This design was run with a modified .lib file in place of the original IHP SG13G2 PDK's. Gate delays, capacitances and power were changed (see the excerpt below), so these are not the results of the original IHP SG13G2. The PDK's .lef, .gds and wire RC files are unchanged.

**src/rtl/calc_pkg.sv**
```systemverilog
// calc_pkg: shared opcodes, FSM state type and data width for the calculator
package calc_pkg;
  localparam int DW = 8;
  typedef enum logic [3:0] {
    OP_ADD, OP_SUB, OP_MUL, OP_DIV, OP_SHL, OP_SHR,
    OP_AND, OP_OR, OP_XOR, OP_NXOR, OP_NAND, OP_NOR
  } op_e;
  localparam logic [3:0] OP_LAST = 4'hB;
  typedef enum logic [1:0] {IDLE, EXEC, RESP} state_e;
endpackage

```
**src/rtl/calc_alu.sv**
```systemverilog
// calc_alu: combinational 8-bit ALU, flags = {div_by_zero, negative, carry, zero}
module calc_alu
  import calc_pkg::*;
(
  input  logic [DW-1:0] a,
  input  logic [DW-1:0] b,
  input  logic [3:0]    sel,
  output logic [DW-1:0] dout,
  output logic [3:0]    flags
);
  logic [DW:0] wide;
  logic [2*DW-1:0] prod;
  assign prod = {{DW{1'b0}}, a} * {{DW{1'b0}}, b};
  always_comb begin
    wide = '0;
    case (sel)
      OP_ADD:  wide = {1'b0, a} + {1'b0, b};
      OP_SUB:  wide = {1'b0, a} - {1'b0, b};
      OP_MUL:  wide = {|prod[2*DW-1:DW], prod[DW-1:0]};
      OP_DIV:  wide = (b == '0) ? {1'b0, {DW{1'b1}}} : {1'b0, a / b};
      OP_SHL:  wide = {1'b0, a << b[2:0]};
      OP_SHR:  wide = {1'b0, a >> b[2:0]};
      OP_AND:  wide = {1'b0, a & b};
      OP_OR:   wide = {1'b0, a | b};
      OP_XOR:  wide = {1'b0, a ^ b};
      OP_NXOR: wide = {1'b0, ~(a ^ b)};
      OP_NAND: wide = {1'b0, ~(a & b)};
      OP_NOR:  wide = {1'b0, ~(a | b)};
      default: wide = '0;
    endcase
  end
  assign dout  = wide[DW-1:0];
  assign flags = {sel == OP_DIV && b == '0, wide[DW-1], wide[DW], wide[DW-1:0] == '0};
endmodule

```
**src/rtl/calc_sequencer.sv**
```systemverilog
// calc_sequencer: command/response controller around the ALU with accumulator and op counter
module calc_sequencer
  import calc_pkg::*;
#(
  parameter int CNT_W = 16
) (
  input  logic             clk,
  input  logic             rst,
  input  logic             cmd_valid,
  output logic             cmd_ready,
  input  logic [DW-1:0]    cmd_a,
  input  logic [DW-1:0]    cmd_b,
  input  logic [3:0]       cmd_op,
  input  logic             cmd_use_acc,
  input  logic             acc_clr,
  output logic             res_valid,
  input  logic             res_ready,
  output logic [DW-1:0]    res_data,
  output logic [3:0]       res_flags,
  output logic             res_err,
  output logic [DW-1:0]    acc,
  output logic [CNT_W-1:0] op_count
);
  state_e state, state_n;
  logic [DW-1:0] opa, opb, alu_dout;
  logic [3:0] op, alu_flags;
  logic illegal;
  assign illegal = op > OP_LAST;
  calc_alu u_alu (.a(opa), .b(opb), .sel(op), .dout(alu_dout), .flags(alu_flags));
  always_comb begin
    cmd_ready = state == IDLE;
    res_valid = state == RESP;
    state_n = (cmd_ready && cmd_valid) ? EXEC :
              (state == EXEC)          ? RESP :
              (res_valid && res_ready) ? IDLE : state;
  end
  always_ff @(posedge clk) begin
    if (rst) begin
      state     <= IDLE;
      opa       <= '0;
      opb       <= '0;
      op        <= '0;
      res_data  <= '0;
      res_flags <= '0;
      res_err   <= 1'b0;
      acc       <= '0;
      op_count  <= '0;
    end else begin
      state <= state_n;
      if (cmd_ready && cmd_valid) begin
        opa <= cmd_use_acc ? acc : cmd_a;
        opb <= cmd_b;
        op  <= cmd_op;
      end
      if (state == EXEC) begin
        res_data  <= illegal ? '0 : alu_dout;
        res_flags <= illegal ? '0 : alu_flags;
        res_err   <= illegal;
      end
      // a legal capture overrides a coincident clear
      if (state == EXEC && !illegal) acc <= alu_dout;
      else if (acc_clr) acc <= '0;
      if (res_valid && res_ready && op_count != '1) op_count <= op_count + CNT_W'(1);
    end
  end
endmodule
```
**config.mk**
```make
export PLATFORM = ihp-sg13g2
export DESIGN_NAME = calc_sequencer
export DESIGN_NICKNAME = d
export VERILOG_FILES = /design/src/rtl/calc_pkg.sv /design/src/rtl/calc_alu.sv /design/src/rtl/calc_sequencer.sv
export SDC_FILE = /design/constraint.sdc
export NUM_CORES = 1
export LEC_CHECK = 0
export ABC_CLOCK_PERIOD_IN_PS = 5200
export BUFFER_PORTS_ARGS = -buffer_cell sg13g2_buf_2
export CAP_MARGIN = 15
export CORE_MARGIN = 30
export CORE_UTILIZATION = 64
export CTS_CLUSTER_DIAMETER = 80
export DETAILED_ROUTE_END_ITERATION = 16
export HOLD_SLACK_MARGIN = 0.1
export LIB_FILES = /design/modified/sg13g2_stdcell_typ_1p20V_25C.lib
export PLACE_DENSITY_LB_ADDON = 0.1
export SLEW_MARGIN = 40
export SYNTH_ARGS = -nofsm -noshare
export SYNTH_HDL_FRONTEND = slang
export SYNTH_SLANG_ARGS = --single-unit
```
**constraint.sdc**
```tcl
create_clock -name clk -period 5.2 [get_ports clk]
set_clock_uncertainty 0.1 [all_clocks]
set_input_delay 0.78 -clock clk [delete_from_list [all_inputs] [get_ports clk]]
set_output_delay 0.78 -clock clk [all_outputs]
set_load 0.005 [all_outputs]
```
**ihp-sg13g2_excerpts/config.mk**
```make
# Some lines of ihp-sg13g2/config.mk
# A value set with ?= is a default, which the design's own settings replace.
export DONT_USE_CELLS += \
sg13g2_lgcp_1 \
sg13g2_sighold \
sg13g2_slgcp_1 \
sg13g2_dfrbp_2
export CORE_MARGIN ?= 17.5
export PLACE_DENSITY ?= 0.65
export MIN_ROUTING_LAYER    ?= Metal2
export MAX_ROUTING_LAYER    ?= Metal5
```
**ihp-sg13g2_excerpts/tech.lef**
```lef
# Some lines of ihp-sg13g2/lef/sg13g2_tech.lef
LAYER Metal2
  TYPE ROUTING ;
  DIRECTION VERTICAL ;
  PITCH 0.48 ;
  WIDTH 0.20 ;
END Metal2
LAYER Metal3
  TYPE ROUTING ;
  DIRECTION HORIZONTAL ;
  PITCH 0.42 ;
  WIDTH 0.20 ;
END Metal3
LAYER Metal4
  TYPE ROUTING ;
  DIRECTION VERTICAL ;
  PITCH 0.48 ;
  WIDTH 0.20 ;
END Metal4
LAYER Metal5
  TYPE ROUTING ;
  DIRECTION HORIZONTAL ;
  PITCH 0.42 ;
  WIDTH 0.20 ;
END Metal5
# Some lines of ihp-sg13g2/lef/sg13g2_stdcell.lef
SITE CoreSite
  CLASS CORE ;
  SIZE 0.48 BY 3.78 ;
END CoreSite
```
**ihp-sg13g2_excerpts/setRC.tcl**
```tcl
# Some lines of ihp-sg13g2/setRC.tcl
# kohm/um and pF/um, for estimates until the routed wires are extracted.
set_layer_rc -layer Metal2 -resistance 2.53519E-03 -capacitance 1.69121E-04
set_layer_rc -layer Metal3 -resistance 1.54329E-03 -capacitance 1.82832E-04
set_layer_rc -layer Metal4 -resistance 6.31424E-04 -capacitance 1.66454E-04
set_layer_rc -layer Metal5 -resistance 6.84051E-04 -capacitance 8.57431E-05
set_wire_rc -signal -resistance 2.07259E-03 -capacitance 1.73072E-04
set_wire_rc -clock -resistance 2.48603E-03 -capacitance 1.44812E-04
```
**ihp-sg13g2_excerpts/modified/cells.lib**
```liberty
/* Modified .lib (not the original IHP SG13G2 values) */
/* Excerpt of the modified library that the flow read. Cells: for some kinds of gate, the type with
   the most total area after synthesis. It also covers part of the worst setup path after layout.
   Some of that path's arcs have their delay table, with only the index points near the path's slews
   and loads. Of an arc's conditions, only those that set its delay on the path are kept. Further
   tables are examples, with their first few index points only. Other cells, attributes and tables
   are omitted. */
/* /design/modified/sg13g2_stdcell_typ_1p20V_25C.lib (modified) */
library (sg13g2_stdcell_typ_1p20V_25C) {
  delay_model : table_lookup;
  capacitive_load_unit (1,pf);
  leakage_power_unit : "1pW";
  time_unit : "1ns";
  voltage_unit : "1V";
  nom_voltage : 1.2;
  power_lut_template (POWER_7x7ds1) {
    variable_1 : input_transition_time;
    variable_2 : total_output_net_capacitance;
  }
  lu_table_template (TIMING_DELAY_7x7ds1) {
    variable_1 : input_net_transition;
    variable_2 : total_output_net_capacitance;
  }
  power_lut_template (passive_POWER_7x1ds1) {
    variable_1 : input_transition_time;
  }
  cell (sg13g2_a21oi_1) {
    area : 9.072;
    cell_leakage_power : 88.1473;
    pin (Y) {
      direction : "output";
      function : "!((A1*A2)+B1)";
    }
    pin (A1) {
      direction : "input";
      capacitance : 0.00325503;
    }
    pin (A2) {
      direction : "input";
      capacitance : 0.00329345;
    }
    pin (B1) {
      direction : "input";
      capacitance : 0.00310855;
    }
  }
  cell (sg13g2_a221oi_1) {
    area : 14.5152;
    pin (Y) {
      direction : "output";
      function : "!((A1*A2)+(B1*B2)+C1)";
      timing () {
        related_pin : "B2";
        timing_sense : negative_unate;
        timing_type : combinational;
        when : "(A1 * !A2 * B1 * !C1)";
        cell_rise (TIMING_DELAY_7x7ds1) {
          index_1 ("0.0186, 0.0966");
          index_2 ("0.001, 0.0234");
          values ( \
            "0.0966024, 0.27621", \
            "0.12264, 0.303831" \
          );
        }
      }
    }
    pin (A1) {
      direction : "input";
      capacitance : 0.00320387;
    }
    pin (A2) {
      direction : "input";
      capacitance : 0.00324267;
    }
    pin (B1) {
      direction : "input";
      capacitance : 0.00315849;
    }
    pin (B2) {
      direction : "input";
      capacitance : 0.00326224;
    }
    pin (C1) {
      direction : "input";
      capacitance : 0.00308437;
    }
  }
  cell (sg13g2_and2_1) {
    area : 9.072;
    cell_leakage_power : 89.4465;
    pin (X) {
      direction : "output";
      function : "(A*B)";
      timing () {
        related_pin : "B";
        timing_sense : positive_unate;
        timing_type : combinational;
        cell_fall (TIMING_DELAY_7x7ds1) {
          index_1 ("0.0966, 0.174");
          index_2 ("0.001, 0.0234");
          values ( \
            "0.107102, 0.170519", \
            "0.132948, 0.197847" \
          );
        }
      }
    }
    pin (A) {
      direction : "input";
      capacitance : 0.00226288;
    }
    pin (B) {
      direction : "input";
      capacitance : 0.00225715;
    }
  }
  cell (sg13g2_buf_1) {
    area : 7.2576;
    cell_leakage_power : 101.492;
    pin (X) {
      direction : "output";
      function : "A";
    }
    pin (A) {
      direction : "input";
      capacitance : 0.00258026;
    }
  }
  cell (sg13g2_buf_4) {
    area : 14.5152;
    pin (X) {
      direction : "output";
      function : "A";
      timing () {
        related_pin : "A";
        timing_sense : positive_unate;
        timing_type : combinational;
        cell_fall (TIMING_DELAY_7x7ds1) {
          index_1 ("0.0186, 0.0966");
          index_2 ("0.001, 0.0936");
          values ( \
            "0.0686891, 0.139311", \
            "0.10983, 0.181561" \
          );
        }
      }
    }
    pin (A) {
      direction : "input";
      capacitance : 0.00422045;
    }
  }
  cell (sg13g2_dfrbpq_1) {
    area : 48.9888;
    cell_leakage_power : 663.671;
    pin (Q) {
      direction : "output";
      function : "IQ";
      timing () {
        related_pin : "CLK";
        timing_sense : non_unate;
        timing_type : rising_edge;
        cell_rise (TIMING_DELAY_7x7ds1) {
          index_1 ("0.0186, 0.0966");
          index_2 ("0.0234, 0.039");
          values ( \
            "0.241496, 0.28871", \
            "0.283075, 0.330416" \
          );
        }
      }
    }
    pin (CLK) {
      direction : "input";
      capacitance : 0.00252041;
      internal_power () {
        rise_power (passive_POWER_7x1ds1) {
          index_1 ("0.0186, 0.0966");
          values ( \
            "0.00927931, 0.00895482" \
          );
        }
      }
    }
    pin (D) {
      direction : "input";
      capacitance : 0.00129185;
    }
    pin (RESET_B) {
      direction : "input";
      capacitance : 0.00462886;
    }
    ff (IQ,IQN) {
      clear : "RESET_B'";
      clocked_on : "CLK";
      next_state : "D";
    }
  }
  cell (sg13g2_inv_1) {
    area : 5.4432;
    cell_leakage_power : 42.8422;
    pin (Y) {
      direction : "output";
      function : "!(A)";
      timing () {
        related_pin : "A";
        timing_sense : negative_unate;
        timing_type : combinational;
        cell_rise (TIMING_DELAY_7x7ds1) {
          index_1 ("0.0186, 0.0966, 0.174");
          index_2 ("0.001, 0.0234, 0.039");
          values ( \
            "0.0248833, 0.102725, 0.155046", \
            "0.0481984, 0.154129, 0.208534", \
            "0.0598458, 0.194846, 0.255597" \
          );
        }
      }
    }
    pin (A) {
      direction : "input";
      capacitance : 0.00249468;
    }
  }
  cell (sg13g2_mux2_1) {
    area : 18.144;
    cell_leakage_power : 236.485;
    pin (X) {
      direction : "output";
      function : "(!S*A0)+(S*A1)";
      timing () {
        related_pin : "S";
        timing_sense : positive_unate;
        timing_type : combinational;
        when : "(!A0 * A1)";
        cell_fall (TIMING_DELAY_7x7ds1) {
          index_1 ("0.0186, 0.0966, 0.174");
          index_2 ("0.001, 0.0234");
          values ( \
            "0.107149, 0.172362", \
            "0.137333, 0.202772", \
            "0.159081, 0.225852" \
          );
        }
      }
    }
    pin (A0) {
      direction : "input";
      capacitance : 0.00255811;
    }
    pin (A1) {
      direction : "input";
      capacitance : 0.00265384;
    }
    pin (S) {
      direction : "input";
      capacitance : 0.00464629;
    }
  }
  cell (sg13g2_nand2_1) {
    area : 7.2576;
    cell_leakage_power : 55.247;
    pin (Y) {
      direction : "output";
      function : "!(A*B)";
      internal_power () {
        related_pin : "B";
        rise_power (POWER_7x7ds1) {
          index_1 ("0.0186, 0.0966, 0.174");
          index_2 ("0.001, 0.0234");
          values ( \
            "0.00170715, 0.00183627", \
            "0.00157364, 0.00171714", \
            "0.00167546, 0.00166317" \
          );
        }
      }
    }
    pin (A) {
      direction : "input";
      capacitance : 0.0026262;
    }
    pin (B) {
      direction : "input";
      capacitance : 0.00271009;
    }
  }
  cell (sg13g2_nand4_1) {
    area : 10.8864;
    pin (Y) {
      direction : "output";
      function : "!(A*B*C*D)";
      timing () {
        related_pin : "B";
        timing_sense : negative_unate;
        timing_type : combinational;
        cell_fall (TIMING_DELAY_7x7ds1) {
          index_1 ("0.0966, 0.174, 0.3294");
          index_2 ("0.001, 0.0234");
          values ( \
            "0.0825388, 0.239041", \
            "0.0982056, 0.264856", \
            "0.120843, 0.311804" \
          );
        }
      }
    }
    pin (A) {
      direction : "input";
      capacitance : 0.00261264;
    }
    pin (B) {
      direction : "input";
      capacitance : 0.00273941;
    }
    pin (C) {
      direction : "input";
      capacitance : 0.00275645;
    }
    pin (D) {
      direction : "input";
      capacitance : 0.0027294;
    }
  }
  cell (sg13g2_nor2_1) {
    area : 7.2576;
    cell_leakage_power : 55.5587;
    pin (Y) {
      direction : "output";
      function : "!(A+B)";
    }
    pin (A) {
      direction : "input";
      capacitance : 0.00325353;
    }
    pin (B) {
      direction : "input";
      capacitance : 0.00312339;
    }
  }
  cell (sg13g2_nor4_1) {
    area : 10.8864;
    pin (Y) {
      direction : "output";
      function : "!(A+B+C+D)";
      timing () {
        related_pin : "D";
        timing_sense : negative_unate;
        timing_type : combinational;
        cell_fall (TIMING_DELAY_7x7ds1) {
          index_1 ("0.174, 0.3294");
          index_2 ("0.001, 0.0234, 0.039");
          values ( \
            "0.074457, 0.182589, 0.232765", \
            "0.0939288, 0.243396, 0.307488" \
          );
        }
      }
    }
    pin (A) {
      direction : "input";
      capacitance : 0.00319582;
    }
    pin (B) {
      direction : "input";
      capacitance : 0.00321321;
    }
    pin (C) {
      direction : "input";
      capacitance : 0.00318039;
    }
    pin (D) {
      direction : "input";
      capacitance : 0.00303087;
    }
  }
  cell (sg13g2_o21ai_1) {
    area : 9.072;
    cell_leakage_power : 82.316;
    pin (Y) {
      direction : "output";
      function : "!((A1+A2)*B1)";
      timing () {
        related_pin : "A2";
        timing_sense : negative_unate;
        timing_type : combinational;
        cell_fall (TIMING_DELAY_7x7ds1) {
          index_1 ("0.0186, 0.0966, 0.174");
          index_2 ("0.001, 0.0234, 0.039");
          values ( \
            "0.0381427, 0.129663, 0.191924", \
            "0.0606886, 0.163679, 0.226744", \
            "0.0730132, 0.191722, 0.257777" \
          );
        }
      }
      internal_power () {
        related_pin : "B1";
        rise_power (POWER_7x7ds1) {
          index_1 ("0.0186, 0.0966");
          index_2 ("0.001, 0.0234");
          values ( \
            "0.00124282, 0.0016197", \
            "0.00113027, 0.00144649" \
          );
        }
      }
    }
    pin (A1) {
      direction : "input";
      capacitance : 0.00421444;
    }
    pin (A2) {
      direction : "input";
      capacitance : 0.00417575;
    }
    pin (B1) {
      direction : "input";
      capacitance : 0.00401204;
    }
  }
  cell (sg13g2_or2_1) {
    area : 9.072;
    cell_leakage_power : 120.64;
    pin (X) {
      direction : "output";
      function : "(A+B)";
    }
    pin (A) {
      direction : "input";
      capacitance : 0.00325875;
    }
    pin (B) {
      direction : "input";
      capacitance : 0.0030322;
    }
  }
  cell (sg13g2_or4_1) {
    area : 14.5152;
    pin (X) {
      direction : "output";
      function : "(A+B+C+D)";
      timing () {
        related_pin : "D";
        timing_sense : positive_unate;
        timing_type : combinational;
        cell_rise (TIMING_DELAY_7x7ds1) {
          index_1 ("0.174, 0.3294");
          index_2 ("0.001, 0.0234, 0.039");
          values ( \
            "0.109675, 0.173615, 0.214109", \
            "0.140304, 0.207298, 0.247753" \
          );
        }
      }
    }
    pin (A) {
      direction : "input";
      capacitance : 0.00341596;
    }
    pin (B) {
      direction : "input";
      capacitance : 0.00329624;
    }
    pin (C) {
      direction : "input";
      capacitance : 0.00325299;
    }
    pin (D) {
      direction : "input";
      capacitance : 0.00314462;
    }
  }
  cell (sg13g2_tiehi) {
    area : 7.2576;
    cell_leakage_power : 45.8722;
    pin (L_HI) {
      direction : "output";
      function : "1";
    }
  }
  cell (sg13g2_xnor2_1) {
    area : 14.5152;
    cell_leakage_power : 220.087;
    pin (Y) {
      direction : "output";
      function : "!(A^B)";
      timing () {
        related_pin : "A";
        timing_sense : non_unate;
        timing_type : combinational;
        cell_rise (TIMING_DELAY_7x7ds1) {
          index_1 ("0.0186, 0.0966, 0.174");
          index_2 ("0.001, 0.0234, 0.039");
          values ( \
            "0.0489565, 0.167773, 0.248712", \
            "0.073744, 0.196725, 0.277991", \
            "0.0891425, 0.22173, 0.303699" \
          );
        }
      }
    }
    pin (A) {
      direction : "input";
      capacitance : 0.00657749;
    }
    pin (B) {
      direction : "input";
      capacitance : 0.00595332;
    }
  }
}
```
(results with the modified .lib)
# Yosys cells after proc, flatten, opt, wreduce, memory -nomap -nowiden
# Cells that the tools add are included.
totals:
  ff_bits: 59
  input_bits: 26
  out_inout_bits: 39
  elab_cells: 63
op_classes:
  n_addsub: 3
  multipliers: 1
  div: 1
  order_cmp: 1
  eq_ne: 14
  n_shift: 2
  mux: 10
  n_bitwise: 6
  reduce_logical: 15
ops:
  columns: ["op", "n"]
  rows:
  - ["case mux 9 bit (12 select lines)", 1]
  - ["two-way mux 8 bit", 5]
  - ["inverter 8 bit", 3]
  - ["adder 16 x 1 -> 16 bit (second input constant)", 1]
  - ["equality test 4 x 3 -> 1 bit (second input constant)", 4]
  - ["equality test 4 bit (second input constant)", 4]
  - ["logical NOT 8 bit", 2]
  - ["multiplier 8 x 8 -> 16 bit", 1]
  - ["!= test 16 bit (second input constant)", 1]
  - ["adder 8 x 8 -> 9 bit", 1]
  - ["subtractor 8 x 8 -> 9 bit", 1]
  - ["bitwise AND 8 bit", 1]
  - ["divider 8 x 8 -> 8 bit", 1]
  - ["equality test 4 x 2 -> 1 bit (second input constant)", 2]
  - ["OR 8 bit", 1]
  - ["OR reduction 8 bit", 1]
  - ["left shift 8 x 3 -> 8 bit", 1]
  - [">> shifter 8 x 3 -> 8 bit", 1]
  - ["bitwise XOR 8 bit", 1]
  - ["logical AND 1 bit", 5]
  - ["equality test 4 x 1 -> 1 bit (second input constant)", 1]
  - ["> comparator 4 bit (second input constant)", 1]
  - ["logical NOT 4 bit", 1]
  - ["two-way mux 2 bit", 2]
  - ["9 further kinds", 10]

# Logic depth before layout (Yosys ltp)
depth:
  word_depth: 5
  mapped_depth: 35
  depth_no_buf: 25

# Hierarchy
# From an unflattened synthesis, not the netlist that was laid out.
hier_totals:
  hier_cells: 1243
  area_unflattened_um2: 14312.1
modules_own_cells:
  columns: ["mod", "n_inst", "cells_each", "area_each_um2", "seq_area_each_um2"]
  rows:
  - ["calc_alu", 1, 965, 9401.3, 0.0]
  - ["calc_sequencer", 1, 278, 4910.8, 2890.3]

# Least setup slack after synthesis
# Ideal clock, no wire load.
synth_timing:
  path_type: "register to register"
  from: "register opb[6]"
  to: "register acc[0]"
  setup_ps: 149
  arrival_time_ps: 4383
  t_required_ps: 4951
  setup_slack_ps: 568
  stages_incl_launch_ff: 35
  n_path_buf: 9
  period_less_slack_ps: 4632
  path_cell_list: "dfrbpq_1 buf_8 nor4_2 and2_1 buf_2 a221oi_1 or4_1 buf_8 and4_1 a221oi_1 buf_4 a22oi_1 buf_2 nor3_1 mux2_1 buf_4 and2_1 a21oi_2 and4_1 o21ai_1 a221oi_1 mux2_1 and3_2 buf_4 a22oi_1 o21ai_1 nand4_1 buf_8 nand3_1 buf_2 nor2_1 xnor2_1 a221oi_1 nand4_1 a221oi_1"
synth_between:
  elab_chain_len: 4
  word_cells_on_any_way: 5
  cone_classes: "1 x div; 3 x mux; 1 x reduce/logical"
synth_lines:
  columns: ["item", "line", "text"]
  rows:
  - ["start, declared", "calc_sequencer.sv:25", "logic [DW-1:0] opa, opb, alu_dout;"]
  - ["start signal, assigned", "calc_sequencer.sv:52", "opb <= cmd_b;"]
  - ["divider 8 x 8 -> 8 bit or logical NOT 8 bit (tied branches)", "calc_alu.sv:20", "OP_DIV: wide = (b == '0) ? {1'b0, {DW{1'b1}}} : {1'b0, a / b};"]
  - ["two-way mux 8 bit *", "calc_alu.sv:20", null]
  - ["case mux 9 bit (12 select lines) *", "calc_alu.sv:16", "case (sel)"]
  - ["two-way mux 8 bit *", "calc_sequencer.sv:61", "if (state == EXEC && !illegal) acc <= alu_dout;"]
  - ["end signal, assigned", "calc_sequencer.sv:61", null]
  - ["end, declared", "calc_sequencer.sv:21", "output logic [DW-1:0] acc,"]
# Every way passes the cells marked *; elsewhere a longest branch is shown, timed or not.
# A chain may end at the register's enable or synchronous reset.

# Worst setup path in the final report
layout_timing:
  from: "register opb[1]"
  to: "register acc[0]"
layout_between:
  elab_chain_len: 4
  word_cells_on_any_way: 7
  cone_classes: "1 x div; 2 x shift; 3 x mux; 1 x reduce/logical"
layout_lines:
  columns: ["item", "line"]
  rows:
  - ["divider 8 x 8 -> 8 bit or logical NOT 8 bit (tied branches)", "calc_alu.sv:20"]
  - ["two-way mux 8 bit", "calc_alu.sv:20"]
  - ["case mux 9 bit (12 select lines) *", "calc_alu.sv:16"]
  - ["two-way mux 8 bit *", "calc_sequencer.sv:61"]
# Marked as above.

# Cells and area after synthesis, for the excerpt's cell types
synth_cells_by_type:
  columns: ["lib_cell", "n", "total_area_um2"]
  rows:
  - ["dfrbpq_1", 58, 2841.4]
  - ["nand2_1", 178, 1291.9]
  - ["o21ai_1", 129, 1170.3]
  - ["xnor2_1", 78, 1132.2]
  - ["nor2_1", 142, 1030.6]
  - ["a21oi_1", 106, 961.6]
  - ["buf_1", 96, 696.7]
  - ["a221oi_1", 33, 479.0]
  - ["nand4_1", 31, 337.5]
  - ["mux2_1", 17, 308.4]
  - ["and2_1", 30, 272.2]
  - ["nor4_1", 22, 239.5]
  - ["inv_1", 34, 185.1]
  - ["or2_1", 17, 154.2]
  - ["buf_4", 7, 101.6]
  - ["or4_1", 3, 43.5]
  - ["tiehi", 1, 7.3]
  - ["other types (21)", 295, 3377.4]
  - ["all cells", 1277, 14630.3]

# Cell delays on the worst setup path of the routed design
# With extracted wires. A load is pins plus wire; the timer also models wire resistance, so a delay can differ from the table's value at that load.
layout_path_start:
  path_type: "register to register"
  launch_clk_at_ns: 0.3469
layout_arcs:
  columns: ["lib_cell", "arc", "edges", "wire_delay_in_ns", "in_slew_ns", "load_pF", "arc_delay_ns", "out_arrival_ns"]
  rows:
  - ["dfrbpq_1", "CLK to Q", "rise to rise", 0.0000, 0.0319, 0.0263, 0.2574, 0.6043]
  - ["buf_1", "A to X", "rise to rise", 0.0001, 0.1227, 0.0348, 0.2068, 0.8112]
  - ["nand2b_1", "B to Y", "rise to fall", 0.0008, 0.1626, 0.0244, 0.1685, 0.9804]
  - ["and2_1", "B to X", "fall to fall", 0.0001, 0.1350, 0.0046, 0.1303, 1.1109]
  - ["a221oi_1", "A1 to Y", "fall to rise", 0.0000, 0.0315, 0.0221, 0.2708, 1.3817]
  - ["or4_1", "D to X", "rise to rise", 0.0003, 0.2975, 0.0200, 0.1902, 1.5721]
  - ["and4_1", "B to X", "rise to rise", 0.0004, 0.0872, 0.0138, 0.2212, 1.7937]
  - ["a221oi_1", "A2 to Y", "rise to fall", 0.0001, 0.0879, 0.0091, 0.1098, 1.9036]
  - ["a22oi_1", "A1 to Y", "fall to rise", 0.0001, 0.1089, 0.0284, 0.2267, 2.1304]
  - ["nor4_1", "D to Y", "rise to fall", 0.0004, 0.2389, 0.0051, 0.1055, 2.2363]
  - ["o21ai_1", "A2 to Y", "fall to rise", 0.0000, 0.0858, 0.0038, 0.1009, 2.3373]
  - ["nand3_1", "C to Y", "rise to fall", 0.0000, 0.0790, 0.0176, 0.1533, 2.4906]
  - ["[... 6 more ...]", null, null, null, null, null, null, null]
  - ["nand4_1", "B to Y", "rise to fall", 0.0005, 0.1982, 0.0137, 0.1983, 3.7450]
  - ["o21ai_1", "A1 to Y", "fall to rise", 0.0002, 0.1700, 0.0142, 0.2064, 3.9516]
  - ["o21ai_1", "A2 to Y", "rise to fall", 0.0001, 0.1730, 0.0087, 0.1135, 4.0652]
  - ["nand4_1", "C to Y", "fall to rise", 0.0001, 0.0780, 0.0086, 0.0700, 4.1353]
  - ["buf_2", "A to X", "rise to rise", 0.0001, 0.0637, 0.0298, 0.1343, 4.2697]
  - ["nand4_1", "C to Y", "rise to fall", 0.0002, 0.0777, 0.0064, 0.1213, 4.3913]
  - ["mux2_1", "S to X", "fall to fall", 0.0001, 0.1146, 0.0106, 0.1706, 4.5619]
  - ["and4_1", "C to X", "fall to fall", 0.0001, 0.0570, 0.0084, 0.1228, 4.6848]
  - ["a22oi_1", "A2 to Y", "fall to rise", 0.0001, 0.0432, 0.0042, 0.0805, 4.7654]
  - ["nand4_1", "C to Y", "rise to fall", 0.0000, 0.0722, 0.0053, 0.1119, 4.8774]
  - ["buf_4", "A to X", "fall to fall", 0.0000, 0.0864, 0.0213, 0.1200, 4.9974]
  - ["a221oi_1", "B2 to Y", "fall to rise", 0.0006, 0.0354, 0.0026, 0.1152, 5.1131]
layout_capture:
  arrival_time_ns: 5.1131
  t_required_ns: 5.3006
  setup_slack_ns: 0.1875

(results with the modified .lib)
==> impl_metrics.yaml <==
cells_and_area:
  n_fill_cell: 1156
  fin_util_pct: 74.76
  multiInputGateArea_sq_um: 10570
  mostFrequentLayoutCells: "nand2_1 (178), buf_1 (154), nor2_1 (141), o21ai_1 (129), a21oi_1 (104)"
  fin_area_sq_um: 16610
  diodes: 0
  area_growth_pct: 13.53
  mostFrequentLayoutCell: "nand2_1"
  nets: 1483
  seqCellArea_sq_um: 2841
  layout-drive-gt1-share_pct: 7.940
die:
  num_rows: 39
  initial_utilization_pct: 65.85
  n_tap_cell: 0
  core_area_sq_um: 22220
  dieArea_sq_um: 44610
  die_y_microns: 211.2
  dieWidth_microns: 211.2
  pin_count: 65
cts:
  cts_sinks: 58
  cts_inserted_buffers: 17
  cts.path.max_buffers: 2
  path_clk_slew_ps: 30
  cts_tree: "built"
  clk_latency_ps: 350
  h-tree-depth: 4
  cts-hold-fix-buffers: 0
  clockRootBuffer: "buf_8"
global_route:
  grt_max_degree: 17
  grt_pass1_wl_microns: 59510
  grt_overflow: 0
  antenna_found_initial: 0
  first_global_vias: 9021
  track_usage_pct: 11.28
pwr:
  p_total_uw: 1859
  leakage_uw: 0.3544
  ir_drop_uv: 4101
  powerDensity_nw_per_um2: 111.9
drt:
  drt_pass1_iterations: 5
  vias: 10010
  drc: 0
  ant_nets: 0
  routed_via_density: 6.848
  avgRoutedWirePerCell_microns: 27.14
  drt_iter0_drc: 972
  routed_wl_microns: 39650
worst_hold_path:
  min_path_type: "flop to flop"
timing:
  fin_crit_sh_pct: 96.40
  final_hold_viol_count: 0
  tightestPinTransition_ps: 535.6
  max_freq_mhz: 199.5
  relSlewSlack_pct: 78.64
  setup_viol: 0
  setup_ws_ps: 187.5
  drv_fanout: 1
  final_max_slew_viol_count: 0
  min_period_ps: 5013
critical_path:
  worstPathArrival_ps: 5110
  end_kind: "flop"
  cp_max_fo: 8
  path_class: "flop to flop"
  crit_path_max_incr_delay_ps: 270
  crit_path_start_kind: "flop"
  required_ps: 5300
  cp_slowest_cell: "a221oi_1"
synthesis:
  ys_ff_latch: 58
  netlist_instances: 1277
  yosysWarnings: 1
  synth_cell_types: 38
  avgSynthCellArea_sq_um: 11.46
  synth_seq_area_share_pct: 19.42
  syn_area_sq_um: 14630
place:
  dp_hpwl_microns: 31330
  place.gp.congestion: 0.6071
  io_buffer_count: 64
  pre_cts_ws_ps: -5.978
  dpl_cell_area_sq_um: 15530
run_status:
  violations: "max-fanout violations"
  status: "finished, violations left"
job:
  maxCapViolCount: 0
-- metal layers --
metal / share of wire (%) / track usage (%) / up-vias / routed length (microns)
Metal1: - / - / 4795 / -
Metal2: 44 / 26.71 / 4521 / 17260
Metal3: 45 / 18.37 / 643 / 18010
Metal4: 10 / 0.8382 / 46 / 4055
Metal5: 0.82 / 0.1319 / - / 326
-- Yosys cell counts, drive strengths merged --
cell type  instances  share of area [%]
and4              11                1.1
nor2b             21                1.3
xor2              26                2.6
a221oi            33                3.3
inv               35                1.3
o21ai            129                8.0
mux4               3               0.78
tiehi              1              0.050
or4                3               0.30
nand2b            24                1.5
and3              17                1.5
mux2              18                2.2
or3                9               0.78
dfrbpq            58                 19
buf              121                7.2
a22oi             26                1.9
a21o              21                1.8
nand4             31                2.3
nand2            178                8.8
a21oi            110                7.0
nor3              45                2.9
or2               17                1.1
nand3b             4               0.35
nor2             142                7.0
nand3             61                3.8
nor4              25                2.1
and2              30                1.9
xnor2             78                7.7
-- cells by family after synthesis --
family                    Yosys count  synth area share, %
other                               1              0.04961
muxes                              21                3.026
DFF                                58                19.42
and+or+nand+nor                   618                36.71
buffers and inverters             156                8.483
xor gates and xnor gates          104                10.32
AOI/OAI and AO/OA                 319                21.99
-- per-stage QoR --
step                std cells  TNS, ps  hold slack, ps
CTS                      1434        0           210.9
global placement         1408        0           193.6
floorplan                1334        0           187.7
global route             1461   -69.95           219.7
detailed placement       1408   -5.978           201.0
finish                   1461        0           208.6
-- registers in the layout, indices dropped and copies added (netlist names) --
signal	cells
op_count	16
acc	8
opa	8
opb	8
res_data	7
op	4
res_flags	4
state	2
res_err	1
-- cell type report --
| class | instances | share of cell area (%) |
|---|---|---|
| timing repair buffer | 225 | 10.79 |
| sequential | 58 | 17.11 |
| inverter | 35 | 1.158 |
| multi-input combinational | 1062 | 63.64 |
| tie | 58 | 2.534 |
| clock buffer | 23 | 4.773 |
-- power breakdown --
| part | switching (uW) | internal [uW] | total [uW] |
|---|---|---|---|
| Clock | 181 | 390 | 572 |
| Sequential | 19.0 | 532 | 551 |
| Combinational | 487 | 249 | 736 |
-- critical path: cells and delay by family, from the launching register on --
| family | cells | cell delay (ps) |
|---|---|---|
| flops | 1 | 260 |
| compound gates | 11 | 1710 |
| xor+xnor | 1 | 220 |
| simple gates | 12 | 1810 |
| mux | 1 | 170 |
| buf+inv | 4 | 600 |
-- repair_timing --
action | 4_1_cts | 5_1_grt
gates resized for setup | 0 | 14
setup endpoints to repair | 2 | 5
pin swaps | 1 | 22
setup buffers | 3 | 27
endpoints found under the hold margin | 0 | 0
-- path summary, 6_finish.rpt --
check / startpoint / end / slack, ps / depth (start not counted)
setup / recovery: opb[1] / acc[0] / 190 / 29
hold / removal: res_data[1] / res_data[1] / 210 / 2
setup reg to reg: opb[1] / acc[0] / 190 / 29
hold reg to reg: res_data[1] / res_data[1] / 210 / 2
No activity file was read; power rests on OpenSTA's default activity.
